`src/rtl/pipe_stage_reg.sv`:
```
// ---------------------------------------------------------------------------
// pipe_stage_reg
//
// Purpose:
//   A generic, flushable pipeline stage register. It carries a WIDTH-bit
//   payload between two pipeline stages using a ready/valid handshake.
//   A one-entry skid buffer lets in_ready be a registered signal. Stalls
//   therefore do not need a combinational enable chain that runs back
//   through the whole pipeline.
//
// Optional feature:
//   PIPE_STAGE_FLUSH_CLEAR_EN
//     Defined   : a flush also loads the main and skid registers with
//                 FLUSH_VALUE. The bubble that follows a flush then reads
//                 as a harmless NOP bundle.
//     Undefined : a flush only empties the stage. The payload registers
//                 keep their old contents, so consumers must qualify the
//                 payload with out_valid.
//
// Parameters:
//   WIDTH        payload width in bits (>= 1)
//   FLUSH_VALUE  payload loaded on flush (only with PIPE_STAGE_FLUSH_CLEAR_EN)
//   CNT_W        width of the saturating stall-cycle counter (>= 1)
//
// Ports:
//   CLK        in   rising-edge clock
//   nRST       in   asynchronous, active-low reset
//   flush      in   synchronous flush; discards every held entry
//   in_valid   in   upstream presents a payload
//   in_ready   out  stage can accept a payload (registered)
//   in_data    in   upstream payload
//   out_valid  out  out_data holds a valid payload (registered)
//   out_ready  in   downstream accepts the head payload this cycle
//   out_data   out  head payload (the main register)
//   stall_cnt  out  saturating count of cycles with out_valid=1, out_ready=0
// ---------------------------------------------------------------------------
module pipe_stage_reg #(
   parameter int               WIDTH       = 32,
   parameter logic [WIDTH-1:0] FLUSH_VALUE = '0,
   parameter int               CNT_W       = 16
) (
   input  logic             CLK,
   input  logic             nRST,
   input  logic             flush,
   input  logic             in_valid,
   output logic             in_ready,
   input  logic [WIDTH-1:0] in_data,
   output logic             out_valid,
   input  logic             out_ready,
   output logic [WIDTH-1:0] out_data,
   output logic [CNT_W-1:0] stall_cnt
);

   // The occupancy of the stage. EMPTY holds no entry. BUSY holds one entry
   // in the main register. FULL holds the main entry plus one entry in the
   // skid register.
   typedef enum logic [1:0] {
      EMPTY = 2'd0,
      BUSY  = 2'd1,
      FULL  = 2'd2
   } state_t;

   state_t           state;
   state_t           next_state;
   logic [WIDTH-1:0] main_q;
   logic [WIDTH-1:0] main_next;
   logic [WIDTH-1:0] skid_q;
   logic [WIDTH-1:0] skid_next;
   logic             accept;
   logic             drain;
   logic             stalled;

   // Both handshake outputs are decoded from the state register only.
   // No input reaches them combinationally. This is what lets stalls stop
   // at this stage instead of rippling upstream in the same cycle.
   assign out_valid = (state != EMPTY);
   assign in_ready  = (state != FULL);
   assign out_data  = main_q;

   // A transfer on either side happens only when both halves of the
   // handshake are high at the rising edge.
   assign accept  = in_valid & in_ready;
   assign drain   = out_valid & out_ready;
   assign stalled = out_valid & ~out_ready;

`ifndef PIPE_STAGE_FLUSH_CLEAR_EN
   // When flush does not clear the payload, FLUSH_VALUE has no function.
   // This named tie-off keeps the parameter visibly consumed.
   logic [WIDTH-1:0] unused_flush_value;
   assign unused_flush_value = FLUSH_VALUE;
`endif

   // State and payload registers. Reset returns the stage to EMPTY and
   // zeroes both payload registers, so out_data is never X after reset,
   // even before the first transfer.
   always_ff @(posedge CLK or negedge nRST) begin
      if (!nRST) begin
         state  <= EMPTY;
         main_q <= '0;
         skid_q <= '0;
      end else begin
         state  <= next_state;
         main_q <= main_next;
         skid_q <= skid_next;
      end
   end

   // Next-state and payload-load logic. Every register holds by default.
   // The transition cases below are the only places that load data.
   // Flush comes first and overrides everything. A same-cycle accept is
   // dropped. A same-cycle drain is seen downstream, but the stage does
   // not advance, because the stage empties anyway.
   always_comb begin
      next_state = state;
      main_next  = main_q;
      skid_next  = skid_q;

      if (flush) begin
         next_state = EMPTY;
`ifdef PIPE_STAGE_FLUSH_CLEAR_EN
         main_next  = FLUSH_VALUE;
         skid_next  = FLUSH_VALUE;
`endif
      end else begin
         case (state)
            EMPTY: begin
               // Nothing can drain from an empty stage. An accept goes
               // straight into the main register, which gives the
               // one-cycle latency.
               if (accept) begin
                  next_state = BUSY;
                  main_next  = in_data;
               end
            end

            BUSY: begin
               if (accept && !drain) begin
                  // Downstream stalled while a new payload arrived.
                  // Park the new payload in the skid register. in_ready
                  // drops next cycle.
                  next_state = FULL;
                  skid_next  = in_data;
               end else if (!accept && drain) begin
                  next_state = EMPTY;
               end else if (accept && drain) begin
                  // Streaming at full rate: the head leaves and the new
                  // payload replaces it.
                  main_next = in_data;
               end
            end

            FULL: begin
               // in_ready is low here, so no accept is possible. A drain
               // promotes the skid entry to the head, which keeps
               // strict FIFO order.
               if (drain) begin
                  next_state = BUSY;
                  main_next  = skid_q;
               end
            end

            default: begin
               next_state = EMPTY;
            end
         endcase
      end
   end

   // Stall-cycle counter. It counts every cycle in which the head is valid
   // but downstream refuses it. It sticks at all-ones instead of wrapping,
   // so a long stall never reads as a short one. Only reset clears it; a
   // flush leaves it alone, so stall history survives pipeline redirects.
   always_ff @(posedge CLK or negedge nRST) begin
      if (!nRST) begin
         stall_cnt <= '0;
      end else if (stalled && (stall_cnt != {CNT_W{1'b1}})) begin
         stall_cnt <= stall_cnt + 1'b1;
      end
   end

endmodule

```
`config.mk`:
```
export PLATFORM = asap7
export DESIGN_NAME = pipe_stage_reg
export DESIGN_NICKNAME = d
export VERILOG_FILES = /design/src/rtl/pipe_stage_reg.sv
export SDC_FILE = /design/constraint.sdc
export NUM_CORES = 1
export LEC_CHECK = 0
export ABC_AREA = 1
export BUFFER_PORTS_ARGS = -buffer_cell BUFx2_ASAP7_75t_R
export CAP_MARGIN = 20
export CORE_UTILIZATION = 50
export CORNER = TC
export DETAILED_ROUTE_END_ITERATION = 12
export GPL_TIMING_DRIVEN = 0
export HOLD_SLACK_MARGIN = 15.0
export PLACE_DENSITY = 0.79
export SLEW_MARGIN = 20
export SYNTH_ARGS = -nofsm -noshare
export SYNTH_HDL_FRONTEND = slang
export SYNTH_SLANG_ARGS = --single-unit
```
`constraint.sdc`:
```
# times in ps, capacitances in fF
create_clock -name CLK -period 490 [get_ports CLK]
set_input_delay 49 -clock CLK [delete_from_list [all_inputs] [get_ports CLK]]
set_output_delay 49 -clock CLK [all_outputs]
set_load 5 [all_outputs]
```
# Word level (Yosys, flattened, before mapping)
# Cells that the tools add are included.
# W data, S select, Z words.
[classes] addsub=1 eq_ne=12 mux=12 bitwise=5 reduce_logical=12
[op_table] cell="$mux W32" n=5
[op_table] cell="$pmux W32 S3" n=1
[op_table] cell="$add A16 B1 Y16 const B" n=1
[op_table] cell="$ne A16 B16 Y1 const B" n=1
[op_table] cell="$ne A2 B2 Y1 const B" n=6
[op_table] cell="$mux W2" n=5
[op_table] cell="$reduce_and A7 Y1" n=1
[op_table] cell="$ne A3 B3 Y1 const B" n=2
[op_table] cell="$pmux W2 S3" n=1
[op_table] cell="$reduce_and A3 Y1" n=2
[op_table] cell="$logic_and A1 B1 Y1" n=4
[op_table] cell="$ne A4 B4 Y1 const B" n=1
[op_table] cell="$and A1 B1 Y1" n=3
[op_table] cell="$reduce_bool A3 Y1" n=1
[op_table] cell="$eq A2 B1 Y1 const B" n=1
[op_table] cell="$eq A2 B2 Y1 const B" n=1
[op_table] cell="$logic_not A1 Y1" n=2
[op_table] cell="$logic_not A2 Y1" n=1
[op_table] cell="$not A1 Y1" n=2
[op_table] cell="$reduce_bool A2 Y1" n=1
[totals] register_bits=82 input_bits=37 out_inout_bits=50 wordCells=46

# Logic depth before layout (Yosys ltp)
# Gate-level depths: netlist of the first run.
[logic_depth] ltp_word=8 depth_mapped=7

# Worst setup path before layout of the first run
# No wires, ideal clock.
[synth_path] kind="register to register" from="register state[1]" to="register main_q[0] (netlist: out_data[0])" setup_time_ps=25.5 arrival_ps=242.1 path_slack_ps=222.4 stages_incl_launch_ff=8 n_path_buf=1 synth_period_minus_slack_ps=267.6 path_cell_list="DFFASRHQNx1 > INVx2 > NAND2x1 > OA22x2 > NAND2x2 > BUFx12f > NAND2x2 > OAI21x1"
[synth_between] elab_chain_len=6 elab_cells_between_ends=20
[synth_lines] element="start, declared" line="63" source="state_t state;"
[synth_lines] element="start signal, assigned" line="102" source="state <= next_state;"
[synth_lines] element="$ne A2 B2 Y1 / $reduce_bool A2 Y1 (equally long branches)" line="77, 76"
[synth_lines] element="$and A1 B1 Y1 (on tied branches)" line="82, 83"
[synth_lines] element="$logic_not A1 Y1 (on tied branches)" line="143, 137"
[synth_lines] element="$logic_and A1 B1 Y1 (on tied branches)" line="143, 137"
[synth_lines] element="$ne A2 B2 Y1 (no source line)"
[synth_lines] element="$reduce_and A7 Y1 (no source line)"
[synth_lines] element="end signal, assigned" line="103" source="main_q <= main_next;"
[synth_lines] element="end, declared" line="65" source="logic [WIDTH-1:0] main_q;"
# Several ways; a longest one is shown, not always the timed one.
# A chain may end at the register's enable or synchronous reset.

# Worst setup path after layout of the first run
[layout_path] from="register state[1]" to="output port in_ready"
[layout_between] elab_chain_len=1
[layout_lines] element="$ne A2 B2 Y1" line="77" source="assign in_ready = (state != FULL);"
[layout_lines] element="end, declared" line="46" source="output logic in_ready,"
# No other way between the ends.

==> results.toml, run 1 <==
[logic_synthesis]
synth_comb_area_leader = "simple AND/OR/NAND/NOR gates"
syn_inst = 457
syn_area_um2 = 67.3
synth_area_leaders = "DFFASRHQNx1 46%, NAND2x1 8.1%, NOR2x1 7.3%"
synth_compound_area_share_pct = 17.8
synth_area_leader_cell = "DFFASRHQNx1"
yosysUniqueCellTypes = 25
synth_top_area_share_pct = 46.2
yosys.area_share.adder_pct = 0
avgSynthCellArea_um2 = 0.147
ys_seq_area_share_pct = 46.2
synth-seq-cells = 82
synth-xor-area-share_pct = 2.15
ys_warn_count = 1
synth_flop_cell = "DFFASRHQNx1"
synthArstFlopShare_pct = 100
synth-simple-area-share_pct = 26.2

[clock_network]
insertion_delay_ps = 63
cts_resized = 0
path_clk_slew_ps = 24
ctsRootBufferMaster = "BUFx4"
hold_buffers = 35
numCtsBuffers = 9
cts-htree-levels = 3
cts.path.max_buffers = 2
cts_setup_buffers = 0
cts.sinks = 82
cts_tree = "built"

[global_routing]
grt_remaining_overflow = 0
grt_pass1_wl_um = 2030
grt_max_degree = 37
grt_use_total_pct = 8.55
first_global_vias = 4493

[place]
io_buffers = 86
dp_hpwl_um = 940
gp_congestion = 0.534
placed_area_um2 = 80.2

[sta]
period_needed_ps = 365
rsz0062_at_grt = "no"
drv_slew = 0
fin_crit_sh_pct = 74.4
setup_tns_ps = 0
skew_ps = 4.14
max_slew.worst_pin.slew_ps = 84.5
hold_viol = 0
max-slew-margin-rel_pct = 73.6
max_freq_ghz = 2.74
setup_viol = 0

[setup_path]
arrival_ps = 316
crit_path_max_fanout = 10
cp-end-kind = "output port"
crit_chain = "INVx2 -> NAND2x1 -> BUFx2 -> BUFx2 -> BUFx2"
critPathKind = "flop to output port"
path_common_cell = "BUFx2"
crit_path_max_incr_delay_ps = 84
cp_slowest_cell = "DFFASRHQNx1"
regToRegStartpoint = "state[1]"
critPathBufInv = 4
crit_family = "buffers and inverters"
startpoint_type = "flop"
cp_data_required_time_ps = 441
crit_start = "state[1]"

[final_layout]
syn_to_final_growth_pct = 25.7
diodes = 0
design_area_um2 = 84.5
fin_nets = 709
final_cell_mix = "130 x BUFx2, 82 x DFFASRHQNx1, 82 x TIEHIx1"
drive_gt1_share_pct = 36.1
num-fill-cells = 677
final_common_cell = "BUFx2"
register_area_um2 = 31.1
multiInputGateArea_um2 = 31.0

[floorplan]
core_area_um2 = 131
dieHeight_um = 13.6
dieArea_um2 = 185
die_w_um = 13.6
io_pins = 87
start_util_pct = 51.3
core.rowCount = 42

[power]
ir_drop_mv = 2.82
p_clk_share_pct = 16.1
p_int_uw = 486
swShare_pct = 39.4
seq_power_share_pct = 40.7
comb_power_share_pct = 43.3
power_density_nw_per_um2 = 9480
p_leak_nw = 56.8
p_sw_uw = 315

[route]
post_drt_wl_per_cell_um = 1.60
dr.pass1.iters = 2
viasPerCell = 6.05
via_count = 4599
detail_route.iter0.violations = 65
ant_nets = 0
wl_um = 1220
drc = 0

[run]
cap_violations = 0

[worst_hold_path]
hp-class = "input port to flop"
hold_path.startpoint = "flush"

[run_status]
outcome = "completed"
final cells by class:
class	count	area share, %
tie cells	82	4.24
clock inverters	1	0.0862
well taps	84	2.90
plain buffers	21	2.98
clock buffers	14	2.04
flip-flops and latches	82	36.8
multi-input cells	294	36.7
repair buffers	123	11.2
inverters	59	3.10
metal layers:
metal	up-vias	routed length [um]	track usage, %
M1	1772	-	-
M2	2500	415	17.4
M3	265	610	17.9
M7	-	0	0
M4	62	125	2.79
M6	0	0	0
M5	0	65	3.88
power groups by stage:
stage / Sequential, mW / Clock [mW] / Combinational (mW)
detailed placement: 0.331 / 0 / 0.343
global route: 0.330 / 0.136 / 0.362
global placement: 0.330 / 0 / 0.337
floorplan: 0.326 / 0 / 0.276
CTS: 0.326 / 0.131 / 0.349
finish: 0.326 / 0.129 / 0.347
worst register-to-register path: cells and delay by family (launching register included):
kind / cells / stage delay (ps)
flip-flops: 1 / 86
buffers and inverters: 2 / 66
AO/OA/AOI/OAI: 2 / 43
AND/OR/NAND/NOR: 3 / 74
cells in the mapped netlist (all sizes together) (6+ instances only):
cell and instances:
NOR3 6, AO21 34, NOR2 58, NAND2 92, DFFASRHQN 82, XOR2 9, OA21 35, INV 59
OAI21 40, BUF 21
sequential cells by signal, summed over array words and instances, names as in the netlist:
signal     cells
out_data      32
skid_q        32
stall_cnt     16
state          2
path summary, 6_finish.rpt:
path / end / slack, ps / depth (start not counted)
min in group asynchronous: out_data[26] / 22 / 4
worst min register to register: stall_cnt[15] / 61 / 1
worst max register to register: out_data[29] / 202 / 7
worst min-delay path: state[1] / 18 / 4
max in group asynchronous: stall_cnt[11] / 408 / 5
worst max-delay path: in_ready / 125 / 5
cell families after synthesis:
group	count (synthesis)
other	1
XOR/XNOR	9
buffers and inverters	80
AO/OA/AOI/OAI	115
AND/OR/NAND/NOR	170
flip-flops	82
per-stage QoR:
step / std cells / utilization [%] / setup slack, ps / total power [mW] / hold WS (ps)
final: 760 / 64.5 / 125 / 0.801 / 18.4
after global routing: 760 / 64.5 / 115 / 0.829 / 17.5
after CTS: 760 / 64.5 / 126 / 0.806 / 16.2
after detailed placement: 710 / 61.2 / 199 / 0.674 / 55.1
after global placement: 708 / 60.7 / 202 / 0.667 / 61.9
after floorplan: 538 / - / 222 / 0.602 / 27.8
(Power assumes the default switching activity.)
==> inputs of run 2 (changes only) <==
- ABC_AREA: 1 -> 0
- PLACE_DENSITY: 0.79 -> 0.8
- clock period: 490 -> 340 ps (I/O delays scaled with it)
==> results.toml, run 2 <==
[run_status]
outcome = "completed"

[power]
ir_drop_mv = 5.22
p_leak_nw = 52.3
power_density_nw_per_um2 = 11300
power_uw = 910

[logic_synthesis]
syn_area_um2 = 60.7
ys_warn_count = 1
synth_area_leader_cell = "DFFASRHQNx1"
synthArstFlopShare_pct = 100
yosys-top-cells-count = "82 x DFFASRHQNx1, 57 x INVx1, 40 x OR3x1"
synth_flop_cell = "DFFASRHQNx1"
synth_area_leaders = "DFFASRHQNx1 51%, AOI21x1 6.7%, OR3x1 5.8%"
yosysMostFrequentCell = "DFFASRHQNx1"
synth_top_area_share_pct = 51.2
ys_seq_area_share_pct = 51.2
avgSynthCellArea_um2 = 0.143
yosysUniqueCellTypes = 25
syn_inst = 423
synth-seq-cells = 82

[clock_network]
cts.sinks = 82
cts_tree = "built"
cts-htree-levels = 3
cts.path.max_buffers = 2
cts_resized = 0
path_clk_slew_ps = 22
insertion_delay_ps = 63
ctsRootBufferMaster = "BUFx4"
numCtsBuffers = 9

[floorplan]
die_w_um = 13.0
dieArea_um2 = 169
dieHeight_um = 13.0
start_util_pct = 51.2
core.rowCount = 40
io_pins = 87
core_area_um2 = 118

[run]
cap_violations = 0

[route]
wl_m4_um = 154
detail_route.iter0.violations = 123
ant_nets = 0
wl_m3_um = 649
wl_m2_um = 421
drc = 0
dr.pass1.iters = 4
wl_um = 1300
via_count = 4776
post_drt_wl_per_cell_um = 1.73
viasPerCell = 6.33

[sta]
setup_tns_ps = 0
fin_crit_sh_pct = 95.6
period_needed_ps = 325
setup_viol = 0
max_slew.worst_pin.slew_ps = 77.4
drv_slew = 0
skew_ps = 3.71
max-slew-margin-rel_pct = 75.8
hold_viol = 0
max_freq_ghz = 3.08
rsz0062_at_grt = "no"

[global_routing]
grt_remaining_overflow = 0
grt_max_degree = 39
grt_use_total_pct = 9.85
first_global_vias = 4586
grt_pass1_wl_um = 2140

[setup_path]
cp_data_required_time_ps = 306
crit_family = "buffers and inverters"
arrival_ps = 291
crit_chain = "BUFx3 -> INVx1 -> NAND2x1 -> BUFx2 -> BUFx2"
cp_slowest_cell = "DFFASRHQNx1"
startpoint_type = "flop"
crit_path_max_incr_delay_ps = 57
cp-end-kind = "output port"
critPathKind = "flop to output port"
crit_path_max_fanout = 10
critPathBufInv = 4
path_common_cell = "BUFx2"

[worst_hold_path]
hp-class = "input port to flop"

[place]
io_buffers = 86
post-place-cells = 672
dp_hpwl_um = 917
gp_congestion = 0.549

[final_layout]
fin_nets = 708
final_cell_mix = "179 x BUFx2, 82 x DFFASRHQNx1, 82 x TIEHIx1"
final_cells = 755
syn_to_final_growth_pct = 32.2
diodes = 0
final_common_cell = "BUFx2"
drive_gt1_share_pct = 32.0
[run 2: repair_timing]
action / in CTS / in global routing
hold buffers: 68 / 0
endpoints found under the hold margin: 115 / 0
setup buffers: 0 / 0
[run 2: worst paths after layout]
check                                 start       endpoint  slack [ps]  depth (start not counted)
worst max-delay path               state[1]       in_ready          15                          5
worst min-delay path              out_ready       state[1]          18                          4
worst max register to register     state[0]   stall_cnt[9]          39                          6
worst min register to register  out_data[2]    out_data[2]          57                          1
max in group asynchronous              nRST       state[1]         275                          5
min in group asynchronous              nRST  stall_cnt[10]          30                          5
[run 2: tightest hold or removal path, delay by kind of cell]
family	cells	cell delay, ps
buffers and inverters	2	25
and+or+nand+nor	1	22
AOI/OAI and AO/OA	1	15
[run 2: per-layer routing]
metal	share of wire, %	track usage (%)	vias to the layer above
M7	0	0	-
M2	32	21.3	2520
M1	-	-	1816
M6	0	0	2
M5	6.1	4.89	2
M4	12	2.82	79
M3	50	19.7	357
[run 2: layout make-up]
| class | count | area [um^2] |
|---|---|---|
| Inverter | 57 | 2.49 |
| Clock buffer | 14 | 1.72 |
| Multi-Input combinational cell | 255 | 24.9 |
| Fill cell | 623 | 38.2 |
| Tap cell | 80 | 2.33 |
| Clock inverter | 1 | 0.0729 |
| Buffer | 28 | 2.14 |
| Timing Repair Buffer | 156 | 11.9 |
| Tie cell | 82 | 3.59 |
| Sequential cell | 82 | 31.1 |
[run 2: report_power, final]
group | switching, mW | total, mW | internal, mW
clock | 0.0912 | 0.184 | 0.0932
sequential | 0.0576 | 0.411 | 0.353
combinational | 0.178 | 0.315 | 0.137
[run 2: kinds of logic (layout without fill, tap and decap cells)]
| group | Yosys count | count (layout) | share of synthesized area, % |
|---|---|---|---|
| and+or+nand+nor | 168 | 168 | 25.6 |
| buffers and inverters | 85 | 256 | 7.64 |
| DFF | 82 | 82 | 51.2 |
| AOI/OAI and AO/OA | 81 | 81 | 13.8 |
| xor gates and xnor gates | 6 | 6 | 1.61 |
| other | 1 | 82 | 0.0721 |
[run 2: stage by stage]
stage | hold slack, ps | area [um^2] | worst slack, ps | util (%)
final | 17.8 | 80.2 | 14.8 | 67.8
after global routing | 17.5 | 80.2 | 2.17 | 67.8
after CTS | 15.6 | 80.2 | 12.8 | 67.8
after detailed placement | 39.0 | 73.5 | 38.8 | 62.1
after global placement | 57.9 | 72.8 | 39.6 | 61.5
after floorplan | 12.8 | 64.2 | 50.4 | -
